### config.mk
export PLATFORM = ihp-sg13g2
export DESIGN_NAME = instr_fetch_buffer_flat
export DESIGN_NICKNAME = d
export VERILOG_FILES = /design/src/rtl/instr_fetch_buffer_if.sv /design/src/rtl/instr_fetch_buffer.sv /design/src/flat_wrapper.sv
export SDC_FILE = /design/constraint.sdc
export NUM_CORES = 1
export LEC_CHECK = 0
export ABC_AREA = 1
export BUFFER_PORTS_ARGS = -buffer_cell sg13g2_buf_2
export CORE_MARGIN = 35
export CORE_UTILIZATION = 53
export DETAILED_ROUTE_END_ITERATION = 7
export PLACE_DENSITY = 0.81
export SLEW_MARGIN = 20
export SYNTH_ARGS = -nofsm -noshare
export SYNTH_HDL_FRONTEND = slang
export SYNTH_SLANG_ARGS = --single-unit
### constraint.sdc
create_clock -name clk -period 1.3 [get_ports clk]
set_clock_uncertainty 0.15 [all_clocks]
set_input_delay 0.065 -clock clk [delete_from_list [all_inputs] [get_ports clk]]
set_output_delay 0.065 -clock clk [all_outputs]
set_load 0.01 [all_outputs]
### src/rtl/instr_fetch_buffer_if.sv
// -----------------------------------------------------------------------------
// instr_fetch_buffer_if
//
// Purpose: bundles the fetch-side and decode-side handshakes of the
// instruction fetch buffer.
//
// Handshake rule (both sides): a transfer happens on a rising clock edge
// when valid and ready are both high in that cycle. The offering side holds
// its word stable while valid is high and ready is low.
//
// Signals:
//   inValid  - fetch offers an instruction this cycle
//   inReady  - buffer accepts an instruction this cycle
//   inInstr  - fetched instruction word
//   inPc     - fetch address of inInstr
//   outValid - head entry is valid for decode
//   outReady - decode consumes the head entry this cycle
//   outInstr - head instruction word
//   outPc    - head PC
//
// Modports:
//   master - the environment around the buffer (fetch unit + decode stage)
//   slave  - the buffer itself
// -----------------------------------------------------------------------------
interface instr_fetch_buffer_if #(
  parameter int WORD_LENGTH = 24
);
  logic                   inValid;
  logic                   inReady;
  logic [WORD_LENGTH-1:0] inInstr;
  logic [WORD_LENGTH-1:0] inPc;
  logic                   outValid;
  logic                   outReady;
  logic [WORD_LENGTH-1:0] outInstr;
  logic [WORD_LENGTH-1:0] outPc;

  modport master (
    output inValid, inInstr, inPc, outReady,
    input  inReady, outValid, outInstr, outPc
  );

  modport slave (
    input  inValid, inInstr, inPc, outReady,
    output inReady, outValid, outInstr, outPc
  );
endinterface

### src/rtl/instr_fetch_buffer.sv
// -----------------------------------------------------------------------------
// instr_fetch_buffer
//
// Purpose: small instruction FIFO between instruction fetch and decode.
// Each entry holds an instruction word and its fetch PC. The head entry is
// presented to decode combinationally; a flush discards all entries at the
// next rising edge.
//
// Optional feature (macro FETCH_BUF_BYPASS_EN): when the buffer is empty and
// no flush is requested, the incoming word is passed straight through to the
// decode outputs. If decode takes it in the same cycle it is never written.
//
// Ports:
//   clk    - clock, all state updates on the rising edge
//   rst    - asynchronous reset, active high
//   flush  - synchronous discard of all entries
//   bus    - fetch/decode handshakes (instr_fetch_buffer_if.slave)
//   count  - number of stored entries, 0..DEPTH
// -----------------------------------------------------------------------------
module instr_fetch_buffer #(
  parameter int                     WORD_LENGTH = 24,
  parameter int                     DEPTH       = 4,
  parameter logic [WORD_LENGTH-1:0] NOP_INSTR   = '0
) (
  input  logic                     clk,
  input  logic                     rst,
  input  logic                     flush,
  instr_fetch_buffer_if.slave      bus,
  output logic [$clog2(DEPTH):0]   count
);

  localparam int AW = $clog2(DEPTH);
  localparam int PW = AW + 1;

  // Pointers carry one extra MSB so full and empty can be told apart.
  logic [PW-1:0]              rd_ptr_q, rd_ptr_d;
  logic [PW-1:0]              wr_ptr_q, wr_ptr_d;
  logic [2*WORD_LENGTH-1:0]   mem_q [DEPTH];

  logic [AW-1:0]              rd_idx;
  logic [AW-1:0]              wr_idx;
  logic                       empty;
  logic                       full;
  logic                       push;
  logic                       pop;
  logic                       bypass_take;

  logic                       out_valid;
  logic [WORD_LENGTH-1:0]     out_instr;
  logic [WORD_LENGTH-1:0]     out_pc;

  assign rd_idx = rd_ptr_q[AW-1:0];
  assign wr_idx = wr_ptr_q[AW-1:0];
  assign empty  = (rd_ptr_q == wr_ptr_q);
  assign full   = (rd_idx == wr_idx) && (rd_ptr_q[AW] != wr_ptr_q[AW]);
  assign count  = wr_ptr_q - rd_ptr_q;

  // inReady depends only on stored state, so a full buffer refuses a push
  // even when decode pops in the same cycle.
  assign bus.inReady = !full;

  // Head presentation (and optional pass-through when empty).
  always_comb begin
    out_valid   = !empty;
    out_instr   = NOP_INSTR;
    out_pc      = '0;
    bypass_take = 1'b0;
    if (!empty) begin
      {out_instr, out_pc} = mem_q[rd_idx];
    end
`ifdef FETCH_BUF_BYPASS_EN
    else if (!flush && bus.inValid) begin
      out_valid   = 1'b1;
      out_instr   = bus.inInstr;
      out_pc      = bus.inPc;
      // Decode consumes the word directly; it must not also be stored.
      bypass_take = bus.outReady;
    end
`endif
  end

  assign bus.outValid = out_valid;
  assign bus.outInstr = out_instr;
  assign bus.outPc    = out_pc;

  // Pop only ever removes a stored entry; a bypassed word is never stored.
  assign push = bus.inValid && !full && !bypass_take;
  assign pop  = !empty && bus.outReady;

  always_comb begin
    rd_ptr_d = rd_ptr_q;
    wr_ptr_d = wr_ptr_q;
    if (flush) begin
      // Flush wins over any push/pop in the same cycle.
      rd_ptr_d = '0;
      wr_ptr_d = '0;
    end else begin
      if (push) wr_ptr_d = wr_ptr_q + 1'b1;
      if (pop)  rd_ptr_d = rd_ptr_q + 1'b1;
    end
  end

  always_ff @(posedge clk or posedge rst) begin
    if (rst) begin
      rd_ptr_q <= '0;
      wr_ptr_q <= '0;
    end else begin
      rd_ptr_q <= rd_ptr_d;
      wr_ptr_q <= wr_ptr_d;
    end
  end

  // Storage needs no reset: contents are only observed through valid pointers.
  always_ff @(posedge clk) begin
    if (push && !flush) begin
      mem_q[wr_idx] <= {bus.inInstr, bus.inPc};
    end
  end

endmodule
### src/flat_wrapper.sv
// flat-port wrapper written by rule: the top's interface ports become plain ports
module instr_fetch_buffer_flat 
#(
  parameter int                     WORD_LENGTH = 24,
  parameter int                     DEPTH       = 4,
  parameter logic [WORD_LENGTH-1:0] NOP_INSTR   = '0
)
  (clk, rst, flush, count, bus_inValid, bus_inInstr, bus_inPc, bus_outReady, bus_inReady, bus_outValid, bus_outInstr, bus_outPc);
  instr_fetch_buffer_if #(.WORD_LENGTH(WORD_LENGTH)) bus_i ();
  input  logic clk;
  input  logic rst;
  input  logic flush;
  output logic [$clog2(DEPTH):0] count;
  input wire logic [$bits(bus_i.inValid)-1:0] bus_inValid;
  input wire logic [$bits(bus_i.inInstr)-1:0] bus_inInstr;
  input wire logic [$bits(bus_i.inPc)-1:0] bus_inPc;
  input wire logic [$bits(bus_i.outReady)-1:0] bus_outReady;
  output wire logic [$bits(bus_i.inReady)-1:0] bus_inReady;
  output wire logic [$bits(bus_i.outValid)-1:0] bus_outValid;
  output wire logic [$bits(bus_i.outInstr)-1:0] bus_outInstr;
  output wire logic [$bits(bus_i.outPc)-1:0] bus_outPc;
  assign bus_i.inValid = bus_inValid;
  assign bus_i.inInstr = bus_inInstr;
  assign bus_i.inPc = bus_inPc;
  assign bus_i.outReady = bus_outReady;
  assign bus_inReady = bus_i.inReady;
  assign bus_outValid = bus_i.outValid;
  assign bus_outInstr = bus_i.outInstr;
  assign bus_outPc = bus_i.outPc;
  instr_fetch_buffer #(.WORD_LENGTH(WORD_LENGTH), .DEPTH(DEPTH), .NOP_INSTR(NOP_INSTR)) u_core (.clk(clk), .rst(rst), .flush(flush), .bus(bus_i), .count(count));
endmodule
# == Word-level counts from Yosys, hierarchy flattened ==
# Memory sizes are Yosys's and may differ from the RTL's.
# Cells that the tools add are included.
# word_totals
ff_bits,6
mem_bits_rw,192
word_cells,26
mem_count,1
# classes
add_sub_neg,3
n_eq_ne,3
mux,8
n_reduce_logical,9
# memory_table
name,depth,width,rd,rd_ports_with_merged_regs,write_ports,line_no,text
u_core.mem_q,4,48,1,0,1,instr_fetch_buffer.sv:38,logic [2*WORD_LENGTH-1:0] mem_q [DEPTH];
# op_table
operator,count
2-to-1 mux 24 bit,2
2-to-1 mux 3 bit,4
adder 3 x 1 -> 3 bit (second input constant),2
logical AND 1 bit,4
nonzero test 2 bit,2
equality test 3 bit,1
zero test 1 bit,3
subtractor 3 bit,1
equality test 2 bit,1
2-to-1 mux 1 bit,2
inequality test 1 bit,1

# == Logic depth before layout (Yosys ltp) ==
# Gate-level depths: netlist (run 1).
# depth
ltp_word,7
mapped_depth,10
mapped_depth_nobuf,7

# == Worst setup path before layout (run 1) ==
# OpenSTA, ideal clock, no wires.
# synth_path
path_type,register -> register
from,reg u_core.wr_ptr_q[1]
to,mem u_core.mem_q[2][10] (netlist name)
setup_ns,0.126
t_arrival_ns,1.014
setup_slack_ns,0.010
stages_incl_launch_ff,10
path_buffers,5
period_less_slack_ns,1.290
path_cell_list,dfrbpq_1 -> buf_8 -> xnor2_1 -> nand3_1 -> buf_4 -> nand3_1 -> buf_8 -> buf_16 -> buf_16 -> o21ai_1
# synth_between
elab_chain_len,7
# synth_lines
element,line_no,text
from (decl),instr_fetch_buffer.sv:37,"logic [PW-1:0] wr_ptr_q, wr_ptr_d;"
from (signal assigned),instr_fetch_buffer.sv:109,wr_ptr_q <= wr_ptr_d;
equality test 2 bit,instr_fetch_buffer.sv:55,assign full = (rd_idx == wr_idx) && (rd_ptr_q[AW] != wr_ptr_q[AW]);
logical AND 1 bit,instr_fetch_buffer.sv:55,
zero test 1 bit,-,
net bus_inReady,flat_wrapper.sv:18,output wire logic [$bits(bus_i.inReady)-1:0] bus_inReady;
logical AND 1 bit,instr_fetch_buffer.sv:87,assign push = bus.inValid && !full && !bypass_take;
logical AND 1 bit,instr_fetch_buffer.sv:115,if (push && !flush) begin
2-to-1 mux 1 bit,instr_fetch_buffer.sv:115,
2-to-1 mux 1 bit (not written as such),instr_fetch_buffer.sv:116,"mem_q[wr_idx] <= {bus.inInstr, bus.inPc};"
to (decl),instr_fetch_buffer.sv:38,
# The timed path passes the listed nets, and every way through them passes these cells.

# == Final worst setup path (run 1) ==
# layout_path
from,reg u_core.rd_ptr_q[0]
to,out bus_outInstr[21]
# layout_between
elab_chain_len,2
elab_cells_between_ends,3
cone_classes,eq/ne (1); mux (1); memory (1)
# layout_lines
element,line_no,text
from (decl),instr_fetch_buffer.sv:36,"logic [PW-1:0] rd_ptr_q, rd_ptr_d;"
from (signal assigned),instr_fetch_buffer.sv:108,rd_ptr_q <= rd_ptr_d;
memory (4 x 48 bit) or equality test 3 bit (tied branches),-,
2-to-1 mux 24 bit *,instr_fetch_buffer.sv:68,if (!empty) begin
to (decl),flat_wrapper.sv:20,output wire logic [$bits(bus_i.outInstr)-1:0] bus_outInstr;
# Mark *: on every way between the ends. The rest lies on a longest branch, timed or not.

==> results of run 1 <==
[area by class of cell]
class | instances | area [um2] | area share
Sequential cell | 198 | 9700 | 0.373
Multi-Input combinational cell | 766 | 7050 | 0.271
Timing Repair Buffer | 363 | 5740 | 0.221
Clock buffer | 49 | 1500 | 0.0578
Tie cell | 192 | 1390 | 0.0535
Inverter | 108 | 604 | 0.0232
Clock inverter | 6 | 32.7 | 0.00126
[stage by stage]
step	utilization	hold WS (ns)	setup slack [ns]	power, W
floorplan	-	-0.0263	0.00971	0.0127
global placement	0.630	0.108	-0.158	0.0139
detailed placement	0.630	0.108	-0.132	0.0140
CTS	0.741	0.0811	-0.311	0.0202
global route	0.766	0.0892	-0.445	0.0215
finish	0.766	0.114	-0.330	0.0207
[kinds of logic (layout without fill, tap and decap cells)]
group                     Yosys count  in the layout  share of synthesized area
AOI/OAI and AO/OA                 199            199                      0.111
DFF                               198            198                      0.520
and+or+nand+nor                   562            562                      0.245
other                               1            192                   0.000389
xor gates and xnor gates            5              5                    0.00389
buffers and inverters             204            526                      0.120
[power by group]
part           switching (W)  total (W)  internal (W)
clock                0.00191    0.00558       0.00367
sequential          0.000645     0.0110        0.0103
combinational        0.00213    0.00415       0.00202
total                0.00468     0.0207        0.0160
[worst min-delay path, delay by kind of cell]
kind	cells	cell delay, ns
buffers and inverters	2	0.45
AND/OR/NAND/NOR	2	0.09
[registers in the layout (all words and copies together), names as in the netlist]
register	count
u_core.mem_q	192
u_core.rd_ptr_q	3
u_core.wr_ptr_q	3
[cell usage in the layout, fill, tap and decap left out]
master,instances
a21oi_1,42
dfrbpq_1,197
nor3_2,1
nor2_2,43
inv_1,109
nand2_2,89
nand4_1,3
nor2_1,16
buf_4,22
xor2_1,1
buf_16,45
nand2_1,257
buf_8,102
nor2b_2,1
inv_2,3
xnor2_1,4
o21ai_1,100
tiehi,192
nor2b_1,2
inv_4,2
a221oi_1,48
dlygate4sd3_1,52
dfrbpq_2,1
buf_2,133
nor3_1,3
buf_1,58
a21oi_2,9
nand3_1,147
[per-layer routing]
layer	wire [um]	global-route usage
Metal3	17700	0.123
Metal4	3430	0.00402
Metal5	43	0
Metal2	25200	0.237
[worst paths after layout]
kind	from	end	slack [ns]
setup / recovery	u_core.rd_ptr_q[0]	bus_outInstr[21]	-0.33
hold / removal	bus_inInstr[6]	u_core.mem_q[0][30]	0.11
setup reg to reg	u_core.wr_ptr_q[1]	u_core.mem_q[1][26]	-0.25
hold reg to reg	u_core.mem_q[2][5]	u_core.mem_q[2][5]	0.14
max in group asynchronous	rst	u_core.wr_ptr_q[0]	0.69
min in group asynchronous	rst	u_core.rd_ptr_q[2]	0.29
[repair_timing]
| item | in CTS | in global routing |
|---|---|---|
| hold endpoints to repair | 204 | 0 |
| gates cloned | 0 | 0 |
| pin swaps | 26 | 25 |
| hold buffers | 52 | 0 |
| setup buffers | 38 | 16 |
| setup endpoints to repair | 174 | 251 |
| resized for setup | 168 | 88 |
==> results.toml, run 1 <==
[clock_tree]
numCtsBuffers = 49
clk_pin_slew_ns = 0.03
htreeDepth = 5
clockRootBuffer = "buf_8"
cts_buffer_depth = 3
cts_tree = "built"
cts.sinks = 198
clock_latency_ns = 0.37

[global_routing]
first_global_vias = 9521
grt.total_usage = 0.0880
antenna_found_initial = 0
grt_max_degree = 17
grt.overflow.total = 0
grt_pass1_wl_um = 68200

[worst_setup_path]
arrival_ns = 1.42
max_stage_delay_ns = 0.19
cp_max_fo = 7
crit_type = "reg -> out"
path_delay_family = "buffers and inverters"
cp-start-kind = "flop"
crit_top_cell = "buf_2"
slowest_stage = "dfrbpq_2"
critPathRequiredTime_ns = 1.09
crit_chain = "buf_8 -> buf_2 -> buf_4 -> o21ai_1 -> a21oi_1 -> a221oi_1 -> nor2_2 -> buf_2"
path_buf_inv = 4
rr_worst_depth = 12
endpoint_kind = "primary output"
crit_cells = 8

[floorplanning]
rows = 48
core-area_um2 = 34000
chipWidth_um = 258
initial_core_util = 0.549
io_pins = 106
num_tap_cells = 0
die_h_um = 258
die_area_um2 = 66400

[detailed_routing]
drcViolationCount = 0
drt_iter0_drc = 809
dr.pass1.iters = 5
viasPerCell = 5.84
wirelength_um = 46400
avgRoutedWirePerCell_um = 27.6
postRouteAntennaNets = 0
vias = 9829

[timing]
min_period_over_period = 1.25
rsz0062_at_grt = "true"
setup-tns-final_ns = -47.02
hold_violations = 0
tightest_slew_ns = 0.290
report.final.slew_viol_count = 0
fin_ws_ns = -0.330
slew_headroom = 0.884
drv_fanout = 1
period_needed_ns = 1.63
setup_violations = 250
fmax_ghz = 0.613

[yosys]
synth.area.top_cells = "dfrbpq_1, nand2_1, nand3_1"
yosys.area.top_type = "dfrbpq_1"
netlist_area_um2 = 18700
synth_top_area_frac = 0.520
avgSynthCellArea_um2 = 16.0
ys.flop_type = "dfrbpq_1"
ys_ff_latch = 198
seq_area_frac_synth = 0.520
synth_most_common_cell = "nand2_1"
ys_warn_count = 1
synth_cells = 1169
synth_cell_types = 23
synth_common_cells = "nand2_1, dfrbpq_1, nand3_1"

[cells_and_area]
n_antenna_cell = 0
fillers = 1277
final_cells = 1682
area_growth_pct = 39.5
design_area_um2 = 26000
drive_above_1_share = 0.268
layout.nets = 1731

[placed_design]
placed_cell_area_um2 = 21400
dpl.hpwl_um = 31000
port-buffer-count = 105
place_congestion = 0.512
dp.cells = 1537

[run_status]
violations = "max-fanout violations, negative setup slack"
status = "finished, violations left"

[power]
irDropWorstVdd_v = 0.0140
powerDensity_nw_per_um2 = 796
p_leak_nw = 763

[worst_hold_path]
worstHoldPathCells = 4
hp-class = "in -> reg"

[run]
drv_cap = 0
(Power assumes the default switching activity.)
==> run 2, diff against run 1 <==
--- a/config.mk
+++ b/config.mk
@@ -8,9 +8,10 @@
 export ABC_AREA = 1
 export BUFFER_PORTS_ARGS = -buffer_cell sg13g2_buf_2
 export CORE_MARGIN = 35
-export CORE_UTILIZATION = 53
+export CORE_UTILIZATION = 60
 export DETAILED_ROUTE_END_ITERATION = 7
-export PLACE_DENSITY = 0.81
+export HOLD_SLACK_MARGIN = 0.02
+export PLACE_DENSITY = 0.86
 export SLEW_MARGIN = 20
 export SYNTH_ARGS = -nofsm -noshare
 export SYNTH_HDL_FRONTEND = slang
==> constraint.sdc (replaced) <==
create_clock -name clk -period 1.9 [get_ports clk]
set_clock_uncertainty 0.15 [all_clocks]
set_input_delay 0.095 -clock clk [delete_from_list [all_inputs] [get_ports clk]]
set_output_delay 0.095 -clock clk [all_outputs]
set_load 0.01 [all_outputs]
==> run 2 against run 1 <==
Compared with the run above:
- the run ends with max-fanout violations unresolved
- first-iteration DRC count is 37% lower
- hold slack better by 0.024 ns
- flip-flop and latch count stayed put
- register-to-register slack better by 0.35 ns
- total power is 35% lower
- via count is 6.5% lower
- clock power is 32% lower
- final cell count is 3.3% lower
- critical path depth is 1 lower
==> results.toml, run 2 (synthesized netlist as in run 1, its figures left out) <==
[global_routing]
grt.overflow.total = 0
grt.total_usage = 0.0870
grt_max_degree = 17
antenna_found_initial = 0
first_global_vias = 9187
grt_pass1_wl_um = 62700

[cells_and_area]
fin_util = 0.767
largest_reg_flops = 192
layout.nets = 1675
max_flop_register = "u_core.mem_q"
n_antenna_cell = 0
drive_above_1_share = 0.153
largestRegisters = "u_core.mem_q (192), u_core.rd_ptr_q (3), u_core.wr_ptr_q (3)"
mostFrequentLayoutCells = "nand2_1, dfrbpq_1, tiehi"
area_growth_pct = 23.1
design_area_um2 = 23000
layout_commonest_cell = "nand2_1"

[timing]
drv_fanout = 1
setup_violations = 0
hold_violations = 0
period_needed_ns = 1.80
holdWs_ns = 0.138
report.final.slew_viol_count = 0
slew_headroom = 0.855
fmax_ghz = 0.555
tightest_slew_ns = 0.365
min_period_over_period = 0.948

[clock_tree]
clock_latency_ns = 0.37
clockRootBuffer = "buf_8"
cts_buffer_depth = 3
htreeDepth = 5
cts_tree = "built"
numCtsBuffers = 49
cts.sinks = 198
clk_pin_slew_ns = 0.03

[floorplanning]
die_area_um2 = 60700
io_pins = 106
chipWidth_um = 246
num_tap_cells = 0
core-area_um2 = 30000
die_h_um = 246
rows = 45
initial_core_util = 0.623

[power]
clockPowerShare = 0.283
p_switching_w = 0.00291
p_sw_frac = 0.218
power_frac_comb = 0.157
irDropWorstVdd_v = 0.0154
power_frac_seq = 0.560
p_int_w = 0.0105
powerDensity_nw_per_um2 = 582
p_leak_nw = 603

[detailed_routing]
wl_metal3_um = 16600
wl_metal2_um = 21800
avgRoutedWirePerCell_um = 24.8
vias = 9190
wirelength_um = 40400
metal4_length_um = 1990
viasPerCell = 5.65
drcViolationCount = 0
postRouteAntennaNets = 0
dr.pass1.iters = 4
drt_iter0_drc = 508

[placed_design]
place_congestion = 0.535
port-buffer-count = 105
placed_cell_area_um2 = 20500
dpl.hpwl_um = 29900

[worst_setup_path]
crit_type = "reg -> reg"
critPathRequiredTime_ns = 2.00
cp_max_fo = 7
arrival_ns = 1.90
cp-start-kind = "flop"
endpoint_kind = "flop"

[run_status]
status = "finished, violations left"
violations = "max-fanout violations"

[run]
drv_cap = 0

[worst_hold_path]
hp-class = "in -> reg"
[run 2: power by group through the flow]
stage	Combinational, W	Clock [W]	Sequential, W
after CTS	0.00207	0.00380	0.00747
after detailed placement	0.00196	0	0.00751
final	0.00210	0.00379	0.00749
after global routing	0.00236	0.00398	0.00755
after floorplan	0.00134	0	0.00738
after global placement	0.00187	0	0.00748
[run 2: final timing paths]
path                                      from                  end  slack, ns  cells past startpoint
max                         u_core.wr_ptr_q[1]  u_core.mem_q[2][12]        0.1                      7
min                                bus_inPc[1]   u_core.mem_q[1][1]       0.14                      4
max reg2reg                 u_core.wr_ptr_q[1]  u_core.mem_q[2][12]        0.1                      7
min reg2reg                u_core.mem_q[2][23]  u_core.mem_q[2][23]       0.14                      2
max in group asynchronous                  rst   u_core.rd_ptr_q[0]       1.26                      3
min in group asynchronous                  rst   u_core.wr_ptr_q[1]       0.31                      3
[run 2: per-stage QoR]
step,power [W],worst slack (ns),setup TNS [ns],instances
after floorplan,0.00872,0.610,0,1360
after global placement,0.00935,0.194,0,1512
after detailed placement,0.00948,0.0786,0,1513
after CTS,0.0133,0.000406,0,1622
after global routing,0.0139,-0.00704,-0.0101,1626
final,0.0134,0.0989,0,1626
[run 2: critical path, cell delays in order, from the launching register on]
cell           delay (ns)
dfrbpq_1             0.25
xnor2_1              0.17
buf_1                0.16
nand3_1              0.17
nand3_1              0.13
buf_8                0.12
dlygate4sd3_1        0.43
o21ai_1              0.09
[run 2: what timing repair did]
item                                   CTS  global route
cloned                                   0             0
hold buffers                            53             0
resized for setup                        8            16
setup endpoints to repair               25            45
setup buffers                            1             4
endpoints found under the hold margin  204             0
pin swaps                                1             2
[run 2: layer usage]
layer   global-route usage  part of all wire
Metal5                   0           0.00097
Metal4             0.00391             0.049
Metal3               0.129              0.41
Metal2               0.224              0.54
[run 2: final cells by class]
| type | instances | area (um2) |
|---|---|---|
| fill | 1241 | 6990 |
| multi-input combinational | 766 | 6720 |
| tie | 192 | 1390 |
| sequential | 198 | 9700 |
| clock buffer | 49 | 1500 |
| inverter | 108 | 591 |
| clock inverter | 6 | 32.7 |
| timing repair buffer | 307 | 3040 |
==> run 3, diff against run 2 <==
--- a/config.mk
+++ b/config.mk
@@ -16,3 +16,4 @@
 export SYNTH_ARGS = -nofsm -noshare
 export SYNTH_HDL_FRONTEND = slang
 export SYNTH_SLANG_ARGS = --single-unit
+export TNS_END_PERCENT = 5
==> constraint.sdc (replaced) <==
create_clock -name clk -period 1.9 [get_ports clk]
set_clock_uncertainty 0.15 [all_clocks]
set_input_delay 0.285 -clock clk [delete_from_list [all_inputs] [get_ports clk]]
set_output_delay 0.285 -clock clk [all_outputs]
set_load 0.01 [all_outputs]
==> run 3 against run 2 <==
Compared with the run above:
- the run still ends with max-fanout violations unresolved
- first-iteration DRC count grew 12%
- largest cell class unchanged
- fmax decreased by 3.7%
- register-to-register slack about the same
- highest routed layer unchanged
- final area is 2.2% higher
- combinational power rose by 9.5%
- final cell count grew 0.31%
==> results.toml, run 3 (synthesized netlist as in run 1, its figures left out) <==
[placed_design]
port-buffer-count = 105
place_congestion = 0.529
dpl.hpwl_um = 29600
dp.cells = 1508

[detailed_routing]
dr.pass1.iters = 5
wl_metal3_um = 16400
metal4_length_um = 2270
drcViolationCount = 0
wirelength_um = 41500
drt_iter0_drc = 569
wl_metal2_um = 22800
avgRoutedWirePerCell_um = 25.4
postRouteAntennaNets = 0
vias = 9167
viasPerCell = 5.62

[power]
power_frac_comb = 0.170
p_int_w = 0.0106
powerDensity_nw_per_um2 = 578
p_switching_w = 0.00297
power_frac_seq = 0.552
irDropWorstVdd_v = 0.0114
clockPowerShare = 0.279
p_sw_frac = 0.218
p_leak_nw = 591

[floorplanning]
core-area_um2 = 30000
chipWidth_um = 246
io_pins = 106
num_tap_cells = 0
die_h_um = 246
die_area_um2 = 60700
rows = 45
initial_core_util = 0.623

[cells_and_area]
largest_reg_flops = 192
mostFrequentLayoutCells = "nand2_1, dfrbpq_1, tiehi"
layout_commonest_cell = "nand2_1"
layout.nets = 1680
sequential_cell_area_um2 = 9710
n_antenna_cell = 0
fin_util = 0.784
max_flop_register = "u_core.mem_q"
area_growth_pct = 25.9
final_cells = 1631
multiInputGateArea_um2 = 6750
largestRegisters = "u_core.mem_q (192), u_core.rd_ptr_q (3), u_core.wr_ptr_q (3)"
fillers = 1192
drive_above_1_share = 0.173

[clock_tree]
numCtsBuffers = 49
clk_pin_slew_ns = 0.03
cts_tree = "built"
cts.sinks = 198
clock_latency_ns = 0.37
cts_buffer_depth = 3
clockRootBuffer = "buf_8"
htreeDepth = 5

[worst_setup_path]
arrival_ns = 1.43
critPathRequiredTime_ns = 1.46
crit_type = "reg -> out"
endpoint_kind = "primary output"
cp_max_fo = 8
cp-start-kind = "flop"

[global_routing]
grtUsagemetal3 = 0.125
grt_max_degree = 17
use_metal4 = 0.00509
gr-max-usage-layer = "Metal2"
use_metal2 = 0.223
antenna_found_initial = 0
grt_pass1_wl_um = 61700
grt.overflow.total = 0
first_global_vias = 9044
grt.total_usage = 0.0858

[timing]
drv_fanout = 1
period_needed_ns = 1.87
holdWs_ns = 0.0701
setup_violations = 0
fmax_ghz = 0.535
min_period_over_period = 0.984
hold_violations = 0
setup-tns-final_ns = 0
tightest_slew_ns = 0.453
rsz0062_at_grt = "true"
report.final.slew_viol_count = 0
slew_headroom = 0.819

[run]
drv_cap = 0

[run_status]
status = "finished, violations left"
violations = "max-fanout violations"

[worst_hold_path]
hp-class = "in -> reg"
run 3: cell types whose count changed in the layout (fill, tap and decap cells not counted), sizes merged:
cell         previous run  this run
buf                   303       311
dlygate4sd3            53        50
run 3: through the flow:
| step | area (um2) | power (W) | setup slack (ns) |
|---|---|---|---|
| after floorplan | 20000 | 0.00872 | 0.562 |
| after global placement | 20500 | 0.00935 | 0.198 |
| after detailed placement | 20500 | 0.00946 | 0.109 |
| after CTS | 22900 | 0.0133 | -0.0218 |
| after global routing | 23500 | 0.0141 | -0.115 |
| final | 23500 | 0.0136 | 0.0300 |
run 3: worst paths after layout:
kind | start | to | slack [ns] | depth (start not counted)
max | u_core.rd_ptr_q[0] | bus_outPc[11] | 0.03 | 8
min | bus_inValid | u_core.wr_ptr_q[2] | 0.07 | 4
max reg2reg | u_core.wr_ptr_q[1] | u_core.mem_q[1][13] | 0.09 | 9
min reg2reg | u_core.mem_q[2][17] | u_core.mem_q[2][17] | 0.14 | 2
max in group asynchronous | rst | u_core.wr_ptr_q[1] | 1.43 | 2
min in group asynchronous | rst | u_core.rd_ptr_q[0] | 0.14 | 2
run 3: critical path: stages, from the launching register on:
cell and delay (ns):
dfrbpq_2 0.27, buf_8 0.11, buf_4 0.11, buf_8 0.09
o21ai_1 0.07, a21oi_1 0.11, a221oi_1 0.08, nor2_1 0.11
buf_2 0.12
run 3: layout make-up:
type | instances | area share
flip-flops and latches | 198 | 0.413
multi-input cells | 766 | 0.287
repair buffers | 312 | 0.149
clock buffers | 49 | 0.0640
tie cells | 192 | 0.0593
inverters | 108 | 0.0257
clock inverters | 6 | 0.00139
run 3: power groups by stage:
stage,logic [W],registers [W],clock network [W]
finish,0.00230,0.00749,0.00378
global route,0.00256,0.00756,0.00398
CTS,0.00206,0.00747,0.00379
detailed placement,0.00195,0.00751,0
global placement,0.00187,0.00748,0
floorplan,0.00134,0.00738,0
run 3: repair_timing:
action	in CTS	in global routing
endpoints found under the hold margin	193	1
pin swaps	2	11
endpoints found under the setup margin	49	49
hold buffers	49	1
setup buffers	2	16
resized for setup	31	77
run 3: metal layers:
| layer | part of all wire | up-vias |
|---|---|---|
| Metal5 | 0.00046 | - |
| Metal2 | 0.55 | 4065 |
| Metal1 | - | 4730 |
| Metal3 | 0.39 | 368 |
| Metal4 | 0.055 | 4 |
